**src/rtl/tree_argmax_pkg.sv**
```systemverilog
// Shared constants and elaboration helpers for the pipelined argmax tree.
package tree_argmax_pkg;

    localparam int PerfCntWidth = 32;

    function automatic int tree_levels(input int n);
        return (n > 1) ? $clog2(n) : 1;
    endfunction

    // Heap layout: root is 0, children of node h are 2h+1 and 2h+2.
    function automatic int heap_idx(input int level, input int l);
        return (1 << level) - 1 + l;
    endfunction

endpackage

```
**src/rtl/tree_argmax_node.sv**
```systemverilog
// Combinational two-child argmax merge; ties resolve to the left (lower index) child.
module tree_argmax_node #(
    parameter int DataWidth = 32,
    parameter int IdxWidth  = 1
) (
    input  logic                 left_part,
    input  logic [DataWidth-1:0] left_data,
    input  logic [IdxWidth-1:0]  left_idx,
    input  logic                 right_part,
    input  logic [DataWidth-1:0] right_data,
    input  logic [IdxWidth-1:0]  right_idx,
    output logic                 merged_part,
    output logic [DataWidth-1:0] merged_data,
    output logic [IdxWidth-1:0]  merged_idx
);

    always_comb begin
        merged_part = left_part | right_part;
        merged_data = '0;
        merged_idx  = '0;
        if (left_part && (!right_part || left_data >= right_data)) begin
            merged_data = left_data;
            merged_idx  = left_idx;
        end else if (right_part) begin
            merged_data = right_data;
            merged_idx  = right_idx;
        end
    end

endmodule

```
**src/rtl/tree_argmax_pipe.sv**
```systemverilog
// Pipelined binary-tree argmax, one register stage per tree level, global stall enable.
// Optional macro TREE_ARGMAX_PIPE_PERF_CNT_EN adds handshake and stall counters.
module tree_argmax_pipe
    import tree_argmax_pkg::*;
#(
    parameter  int NumIn     = 5,
    parameter  int DataWidth = 32,
    localparam int Levels    = tree_levels(NumIn),
    localparam int IdxWidth  = (NumIn > 1) ? $clog2(NumIn) : 1
) (
    input  logic                       clk_i,
    input  logic                       rst_i,
    input  logic                       in_valid_i,
    output logic                       in_ready_o,
    input  logic [NumIn*DataWidth-1:0] in_data_i,
    input  logic [NumIn-1:0]           in_mask_i,
    output logic                       out_valid_o,
    input  logic                       out_ready_i,
    output logic [DataWidth-1:0]       out_data_o,
    output logic [IdxWidth-1:0]        out_idx_o,
    output logic                       out_any_o
`ifdef TREE_ARGMAX_PIPE_PERF_CNT_EN
    ,
    output logic [PerfCntWidth-1:0]    perf_cnt_o,
    output logic [PerfCntWidth-1:0]    perf_stall_o
`endif
);

    localparam int NumLeaves = 1 << Levels;
    localparam int NumNodes  = NumLeaves - 1;

    logic [NumLeaves-1:0] leaf_part;
    logic [DataWidth-1:0] leaf_data [NumLeaves];
    logic [IdxWidth-1:0]  leaf_idx  [NumLeaves];

    logic [NumNodes-1:0]  node_part_q;
    logic [DataWidth-1:0] node_data_q [NumNodes];
    logic [IdxWidth-1:0]  node_idx_q  [NumNodes];

    logic [NumNodes-1:0]  mrg_part;
    logic [DataWidth-1:0] mrg_data [NumNodes];
    logic [IdxWidth-1:0]  mrg_idx  [NumNodes];

    logic [Levels-1:0]    valid_q;
    logic [Levels-1:0]    valid_in;
    logic                 en;

    for (genvar l = 0; l < NumLeaves; l++) begin : g_leaf
        if (l < NumIn) begin : g_real
            assign leaf_part[l] = in_mask_i[l];
            assign leaf_data[l] = in_data_i[l*DataWidth +: DataWidth];
            assign leaf_idx[l]  = IdxWidth'(l);
        end else begin : g_pad
            assign leaf_part[l] = 1'b0;
            assign leaf_data[l] = '0;
            assign leaf_idx[l]  = '0;
        end
    end

    // The deepest stage merges leaves straight from the inputs; others merge the stage below.
    for (genvar k = 0; k < Levels; k++) begin : g_level
        for (genvar l = 0; l < (1 << k); l++) begin : g_node
            localparam int H = heap_idx(k, l);
            if (k == Levels - 1) begin : g_from_leaf
                tree_argmax_node #(.DataWidth(DataWidth), .IdxWidth(IdxWidth)) u_node (
                    .left_part   (leaf_part[2*l]),
                    .left_data   (leaf_data[2*l]),
                    .left_idx    (leaf_idx[2*l]),
                    .right_part  (leaf_part[2*l+1]),
                    .right_data  (leaf_data[2*l+1]),
                    .right_idx   (leaf_idx[2*l+1]),
                    .merged_part (mrg_part[H]),
                    .merged_data (mrg_data[H]),
                    .merged_idx  (mrg_idx[H])
                );
            end else begin : g_from_node
                localparam int C = heap_idx(k + 1, 2 * l);
                tree_argmax_node #(.DataWidth(DataWidth), .IdxWidth(IdxWidth)) u_node (
                    .left_part   (node_part_q[C]),
                    .left_data   (node_data_q[C]),
                    .left_idx    (node_idx_q[C]),
                    .right_part  (node_part_q[C+1]),
                    .right_data  (node_data_q[C+1]),
                    .right_idx   (node_idx_q[C+1]),
                    .merged_part (mrg_part[H]),
                    .merged_data (mrg_data[H]),
                    .merged_idx  (mrg_idx[H])
                );
            end
        end
    end

    assign en = ~valid_q[0] | out_ready_i;

    always_comb begin
        valid_in             = valid_q >> 1;
        valid_in[Levels-1]   = in_valid_i;
    end

    always_ff @(posedge clk_i) begin
        if (rst_i) begin
            valid_q     <= '0;
            node_part_q <= '0;
            for (int h = 0; h < NumNodes; h++) begin
                node_data_q[h] <= '0;
                node_idx_q[h]  <= '0;
            end
        end else if (en) begin
            valid_q <= valid_in;
            for (int k = 0; k < Levels; k++) begin
                if (valid_in[k]) begin
                    for (int l = 0; l < (1 << k); l++) begin
                        node_part_q[heap_idx(k, l)] <= mrg_part[heap_idx(k, l)];
                        node_data_q[heap_idx(k, l)] <= mrg_data[heap_idx(k, l)];
                        node_idx_q[heap_idx(k, l)]  <= mrg_idx[heap_idx(k, l)];
                    end
                end
            end
        end
    end

    assign in_ready_o  = en;
    assign out_valid_o = valid_q[0];
    assign out_data_o  = node_data_q[0];
    assign out_idx_o   = node_idx_q[0];
    assign out_any_o   = node_part_q[0];

`ifdef TREE_ARGMAX_PIPE_PERF_CNT_EN
    logic [PerfCntWidth-1:0] perf_cnt_q;
    logic [PerfCntWidth-1:0] perf_stall_q;

    always_ff @(posedge clk_i) begin
        if (rst_i) begin
            perf_cnt_q   <= '0;
            perf_stall_q <= '0;
        end else if (valid_q[0]) begin
            if (out_ready_i) perf_cnt_q   <= perf_cnt_q + 1'b1;
            else             perf_stall_q <= perf_stall_q + 1'b1;
        end
    end

    assign perf_cnt_o   = perf_cnt_q;
    assign perf_stall_o = perf_stall_q;
`endif

endmodule

```
**config.mk**
```make
export PLATFORM = asap7
export DESIGN_NAME = tree_argmax_pipe
export DESIGN_NICKNAME = d
export VERILOG_FILES = /design/src/rtl/tree_argmax_pkg.sv /design/src/rtl/tree_argmax_node.sv /design/src/rtl/tree_argmax_pipe.sv
export SDC_FILE = /design/constraint.sdc
export NUM_CORES = 1
export LEC_CHECK = 0
export BUFFER_PORTS_ARGS = -buffer_cell BUFx2_ASAP7_75t_R
export CORE_MARGIN = 2.5
export CORE_UTILIZATION = 41
export CORNER = WC
export CTS_CLUSTER_DIAMETER = 15
export DETAILED_ROUTE_END_ITERATION = 10
export PLACE_DENSITY = 0.68
export SYNTH_ARGS = -nofsm -noshare
export SYNTH_HDL_FRONTEND = slang
export SYNTH_SLANG_ARGS = --single-unit
```
**constraint.sdc**
```tcl
# times in ps, capacitances in fF
create_clock -name clk_i -period 810 [get_ports clk_i]
set_clock_uncertainty 10 [all_clocks]
set_input_delay 81 -clock clk_i [delete_from_list [all_inputs] [get_ports clk_i]]
set_output_delay 81 -clock clk_i [all_outputs]
set_load 5 [all_outputs]
```
* Yosys cells after proc, flatten, opt, wreduce, memory -nomap -nowiden *
Memory sizes are Yosys's and may differ from the RTL's.
Cells that the tools add are included.

storage, ports and cells
  flip-flop bits (word level) = 9
  bits in writable memories = 245
  logic and storage cells = 93
  memories = 2

cells by class
  bitwise logic cells = 20
  reduce and logical (&&, ||, !) cells = 15
  order comparisons = 4
  mux-type cells = 48

memories
  memory       words  bits a word  read ports  clocked after Yosys merged registers in  write ports  RTL line                text
  node_data_q  7      32           6           0                                        7            tree_argmax_pipe.sv:37  logic [DataWidth-1:0] node_data_q [NumNodes];
  node_idx_q   7      3            6           0                                        7            tree_argmax_pipe.sv:38  logic [IdxWidth-1:0] node_idx_q [NumNodes];

operators with widths
  kind               number
  $mux 32            17
  $ge 32x32->1       4
  $mux 3             15
  $or 1x1->1         19
  $mux 1             15
  $reduce_and 2->1   3
  $logic_and 1x1->1  4
  $logic_not 1->1    4
  $logic_or 1x1->1   4
  $mux 2             1
  $not 1->1          1

* Longest topological paths before layout *
Gate-level depths: netlist of run 1.

  depth in word-level cells = 6
  mapped depth = 9
  gate-level depth less buffers = 8

* Hierarchy *
Synthesis of run 1 repeated with hierarchy kept, for this count alone.

unflattened totals
  cell total of the unflattened synthesis = 3660
  area total of the unflattened synthesis = 426.261 sq um

by module, submodules not included
  module                                                          instances  seq. area each (sq um)  area an instance (sq um)  cells each
  tree_argmax_node (g_level[0].g_node[0].g_from_node.u_node ...)  6          0.000                   37.354                    335
  tree_argmax_pipe                                                1          74.358                  177.030                   1406
  tree_argmax_node (g_level[2].g_node[3].g_from_leaf.u_node)      1          0.000                   25.107                    244

* Worst setup path before layout of run 1 *
Ideal clock, no wire load.

  kind = reg-to-reg
  from = memory node_data_q[2][23], in the netlist node_data_q[0][87]
  to = memory node_data_q[0][10]
  period minus slack after synthesis = 592.2 ps
  slack = 217.8 ps
  required time = 770.3 ps
  stages on the path, launching flop included = 10
  data arrival time = 552.4 ps
  buffers on the path = 1
  cell sequence = DFFHQNx1 -> XNOR2x1 -> OA211x2 -> OA211x2 -> AO221x1 -> AND2x2 -> OR4x2 -> OAI21x1 -> BUFx2 -> AO221x2

RTL lines
  item                RTL line
  start: declaration  tree_argmax_pipe.sv:37

==> run metrics, run 1 <==
RSZ-0062 raised after global routing=no; post-DP HPWL=3370 um; Max VDD drop=1.09 mV; adder-cell area share of the yosys netlist=1.34%; pwr dens=2830 nW/um^2; Avg Cell Area, Syn=0.132 sq um; clk root buf=BUFx4; starting density of the core=42.1%; core area=396 sq um; hold endpoint=node_data_q[0][180]; Non-Filler Instances=1,900; Layout Nets=1,904; Compound-Gate Fraction of Synth Area=35.0%; Setup TNS=0 ps; R2R setup slack=120 ps; Lkg Pwr=2580 nW; maxcap violations=0; Post-Synthesis Net Count=1,432; Yosys reg bits=211; first-pass GRT wire length=6830 um; Final min period=690 ps; critical path launch point=valid_q[0]; HP Class=in2reg; clk sinks=211; port buffer count=206; DRC Markers=0; RR Endpoint=node_data_q[0][109]; crit path launch type=register; number of global-route vias before repair=12,600; placed instance area=179 sq um; WL final=4570 um; clock tree buffer depth=3; share of cells above drive strength 1=50.4%; gp weighted congestion=0.568; Avg WL per Cell=2.40 um; Via density=7.38; HP Start=in_data_i[148]; count of cell types in the netlist=38; Min-Delay Path Depth=4; Num CTS Buffers=26; Die Ht=25.2 um; register area share after synthesis=36.9%; Reg2Reg Depth=8; Ant. Diodes=0; Detailed Routing Iterations Pass 1=4; via count of the routed design=14,000; status=complete, no violations; max-slew violations=0; Synth Warn #=3; synthesized cell area=167 sq um; period utilisation layout=85.2%; ANT nets after route=0; Layout area overhead=26.1%; post-synthesis simple-gate area fraction=9.53%; xor/xnor share of the synthesized area=6.09%; post-synthesis instance total=1,263; Clock transition at path regs=24 ps; width of the chip=25.2 um; Critical Path AT=800 ps; H-Tree Depth=1; cts repair resizes=0; Max FO, Critical Path=26; final hold viol count=0; Total Power=0.595 mW; Total GRT Usage=8.24%; Worst-Margin Slew=248 ps; worst setup path class=reg2reg; # rows=73; IO Pins=207; Worst-Skew Late Latency=145 ps; GR Overflow Total=0; final setup fails=0; combinational family with the most area after synthesis=compound AO/OA/AOI/OAI gates; CP endpoint kind=register; fmax=1450 MHz; CTS tree=built; post-route design area=210 sq um; drt first-iter violations=482; critical path data required time=920 ps; Placed Instances=1,524; DIE AREA=634 sq um; Rel. slew slack=22.5%; pin count of the biggest net entering global routing=46; Worst R2R Start=valid_q[0]
[sequential cells by signal, indices dropped and copies added, names as in the netlist]
name         cells
node_data_q    192
node_idx_q      10
node_part_q      6
valid_q          3
[kinds of logic after synthesis]
kind of cell / Yosys count
AOI/OAI and AO/OA: 448
buffers and inverters: 346
DFF: 211
and+or+nand+nor: 178
xor gates and xnor gates: 63
adders and majority gates: 17
[final cells by class]
| type | count | area (sq um) |
|---|---|---|
| fill | 1901 | 186 |
| multi-input combinational | 706 | 86.7 |
| sequential | 211 | 61.5 |
| timing repair buffer | 555 | 40.5 |
| inverter | 235 | 10.3 |
| clock buffer | 46 | 7.03 |
| tap | 146 | 4.26 |
| clock inverter | 1 | 0.0729 |
[through the flow]
stage / utilization, % / setup slack, ps / hold WS (ps)
floorplan: - / 218 / 63.8
global placement: 45.3 / 161 / 65.8
detailed placement: 45.3 / 151 / 67.4
CTS: 52.9 / 135 / -1.18
global route: 53.1 / 95.9 / 2.84
finish: 53.1 / 120 / 15.0
[repair_timing]
item | in CTS | in global routing
setup buffers | 0 | 0
hold endpoints to repair | 102 | 14
hold buffers | 315 | 14
[worst max-delay path: stages, from the launching register on]
cell,delay (ps)
DFFHQNx1,85
NOR2x1,54
INVx1,47
AND3x1,144
AND3x1,69
AO32x1,71
BUFx3,79
AO222x2,62
BUFx2,28
[how the worst max path moves through the flow]
stage / endpoint / slack [ps] / depth (start not counted)
after floorplan: node_data_q[0][10] / 218 / 9
after global placement: node_data_q[0][98] / 161 / 8
after detailed placement: node_data_q[0][96] / 151 / 8
after CTS: node_data_q[0][109] / 135 / 8
after global routing: node_data_q[0][109] / 96 / 8
final: node_data_q[0][109] / 120 / 8
[report_power, final]
part,switching (mW),internal (mW)
sequential,0.00863,0.256
clock,0.0865,0.127
combinational,0.0522,0.0625
total,0.147,0.445
[layer usage]
metal,global-route usage [%],wire (um)
M7,0,0
M5,2.74,217
M4,3.26,540
M3,15.9,2080
M6,0,0
M2,18.3,1740
[cell usage in the layout, fill, tap and decap left out, types with 5 or more instances in the layout]
master,netlist,final
BUFx2,108,558
INVx1,235,235
DFFHQNx1,211,211
NOR2x1,94,94
OA211x2,75,75
AO32x1,72,72
XNOR2x2,58,58
AO21x1,57,56
AO221x1,48,48
AO222x2,33,33
OAI22x1,33,33
AO22x1,32,32
AND2x2,30,30
AO221x2,30,30
BUFx8,0,24
MAJx2,17,17
NAND2x1,17,17
AOI22x1,14,14
OAI21x1,13,13
OA21x2,13,13
AND4x1,10,10
AND3x1,9,9
OR2x2,9,9
AOI21x1,9,9
BUFx10,0,7
AOI221x1,5,5
AO31x2,5,5
BUFx4f,0,5
[Yosys cell counts]
library cell	n	area share, %
AND4x1	10	0.61
MAJx2	17	1.3
OA22x2	4	0.35
NOR2x1	94	4.9
NAND2x1	17	0.89
OA222x2	2	0.21
OR5x1	1	0.070
BUFx6f	3	0.26
AOI22x1	14	1.2
AO21x1	57	3.0
AO22x1	32	2.5
AO221x1	48	4.2
XNOR2x1	4	0.42
OR2x4	1	0.070
AO222x2	33	3.5
OAI21x1	13	0.91
AO32x1	72	5.0
INVx1	235	6.2
AND2x2	30	1.6
AND3x1	9	0.47
AO31x2	5	0.70
OA211x2	75	5.2
OA21x2	13	0.80
AO221x2	30	2.9
AO211x2	2	0.28
NOR3x1	1	0.096
OR3x1	4	0.21
XOR2x2	1	0.096
OAI22x1	33	2.9
OR4x2	1	0.070
XNOR2x2	58	5.6
AND5x1	1	0.070
BUFx2	108	4.7
AOI21x1	9	0.63
AOI211x1	1	0.10
DFFHQNx1	211	37
OR2x2	9	0.47
AOI221x1	5	0.61
No activity file was read; power rests on OpenSTA's default activity.
==> inputs of run 2 (changes only) <==
--- a/config.mk
+++ b/config.mk
@@ -7,11 +7,11 @@
 export LEC_CHECK = 0
 export BUFFER_PORTS_ARGS = -buffer_cell BUFx2_ASAP7_75t_R
 export CORE_MARGIN = 2.5
-export CORE_UTILIZATION = 41
+export CORE_UTILIZATION = 58
 export CORNER = WC
 export CTS_CLUSTER_DIAMETER = 15
 export DETAILED_ROUTE_END_ITERATION = 10
-export PLACE_DENSITY = 0.68
+export PLACE_DENSITY = 0.89
 export SYNTH_ARGS = -nofsm -noshare
 export SYNTH_HDL_FRONTEND = slang
 export SYNTH_SLANG_ARGS = --single-unit
==> run 2 against run 1 <==
  * Non-clock buffer count down 84
  * Register-to-register slack better by 32 ps
  * Core utilization up 19 points
  * Global-route usage up 2.0 points
  * Die area down 24%
  * Flip-flop and latch count unchanged
  * Critical endpoint is now node_data_q[0][6]
  * Combinational power down 4%
==> run metrics, run 2 (synthesized netlist as in run 1, its figures left out) <==
Total Power=0.569 mW (-4.4%); maxcap violations=0 (unchanged); Total GRT Usage=10.2% (+2.0 points); via count of the routed design=14,100 (+0.89%); gp weighted congestion=0.575 (+1.4%); first-pass GRT wire length=6480 um (-5.2%); crit-path max cell delay=110 ps (-34 ps); HP Class=in2reg; final hold viol count=0 (unchanged); CTS tree=built; critical path data required time=925 ps (+5 ps); Die Ht=22.0 um (-13%); starting density of the core=59.0% (+17 points); fmax=1520 MHz (+4.8%); Lkg Pwr=2480 nW (-4.0%); # rows=62 (-15%); Detailed Routing Iterations Pass 1=5 (+1); Non-Filler Instances=1,792 (-5.7%); clk root buf=BUFx4; max-slew violations=0 (unchanged); Worst-Margin Slew=294 ps (+45.8 ps); IO Pins=207 (unchanged); width of the chip=22.0 um (-13%); Placed Instances=1,499 (-1.6%); pre-CTS setup slack=163 ps (+11.4 ps); WL final=4430 um (-3.0%); Via density=7.89 (+7.0%); max reg flops=192 (unchanged); RSZ-0062 raised after global routing=no; Setup TNS=0 ps (unchanged); number of global-route vias before repair=12,200 (-3.2%); Layout area overhead=21.6%; Clock transition at path regs=24 ps (about the same); worst path cell trace=XNOR2x1 -> OA211x2 -> OA211x2 -> AO221x1 -> AND2x2 -> OR4x2 -> BUFx2 -> OA211x2 -> AO221x2; Final min period=658 ps (-31.8 ps); share of cells above drive strength 1=47.8% (-2.6 points); Largest regs=node_data_q x192, node_idx_q x10, node_part_q x6; period utilisation layout=81.2% (-3.9 points); status=complete, no violations; clock tree buffer depth=3 (unchanged); post-route design area=203 sq um (-3.6%); hold_ws=6.73 ps (-8.27 ps); H-Tree Depth=1 (unchanged); crit path launch type=register; Max VDD drop=1.37 mV (+26%); DRC Markers=0 (unchanged); Avg WL per Cell=2.47 um (+2.9%); most frequent cells in the layout=474 x BUFx2, 235 x INVx1, 211 x DFFHQNx1; ANT nets after route=0 (unchanged); Max FO, Critical Path=32 (+23%); worst setup path class=reg2reg; Layout Nets=1,819 (-4.5%); Num CTS Buffers=25 (-3.8%); clk sinks=211 (unchanged); drt first-iter violations=581 (+21%); Ant. Diodes=0 (unchanged); most flop-heavy register=node_data_q; pin count of the biggest net entering global routing=78 (+70%); GR Overflow Total=0 (unchanged); most common cell after layout, fill and taps aside=BUFx2; final setup fails=0 (unchanged); Final WS setup=152 ps (+31.8 ps); Worst-Skew Late Latency=139 ps (-6 ps); Rel. slew slack=8.20% (-14 points); core area=283 sq um (-29%); port buffer count=206 (unchanged); final core utilization=71.7% (+19 points); cts repair resizes=0 (unchanged); most frequent CP cell=OA211x2; Critical Path AT=773 ps (-27 ps); Slowest-stage cell, CP=DFFHQNx1; CP endpoint kind=register; pwr dens=2810 nW/um^2 (-0.77%); DIE AREA=482 sq um (-24%); placed instance area=178 sq um (-0.49%); post-DP HPWL=3190 um (-5.2%)
## run 2: repair_timing
| action | 4_1_cts | 5_1_grt |
|---|---|---|
| endpoints found under the hold margin | 101 | 25 |
| setup buffers | 0 | 0 |
| hold buffers | 223 | 25 |
## run 2: worst paths after layout
kind,from,to,slack (ps),depth (start not counted)
max,node_data_q[0][87],node_data_q[0][6],152,9
min,in_data_i[106],node_data_q[0][138],7,3
max reg2reg,node_data_q[0][87],node_data_q[0][6],152,9
min reg2reg,node_data_q[0][174],node_data_q[0][78],60,1
## run 2: area by class of cell
type / count / area [sq um]
clock inverter: 3 / 0.219
sequential: 211 / 61.5
fill: 1178 / 80.1
inverter: 235 / 10.3
multi-input combinational: 706 / 86.7
tap: 124 / 3.62
timing repair buffer: 471 / 34.4
clock buffer: 42 / 6.05
## run 2: critical path, delay by kind of cell (launching register included)
kind            cells  cell delay [ps]
compound gates      5              292
buf+inv             1               79
xor+xnor            1               46
flops               1              110
simple gates        2              104
## run 2: routing by layer
metal  wire length (um)  global-route usage (%)  vias up
M4                  697                    4.10      199
M2                 1460                    22.3     7285
M7                    0                       0        -
M3                 2060                    20.2     1343
M5                  210                    2.99        2
M6                    0                       0        0
M1                    -                       -     5313
## run 2: power breakdown
group | leakage [nW] | internal, mW | switching, mW
logic | 1820 | 0.0587 | 0.0514
clock network | 112 | 0.107 | 0.0851
registers | 547 | 0.256 | 0.00870
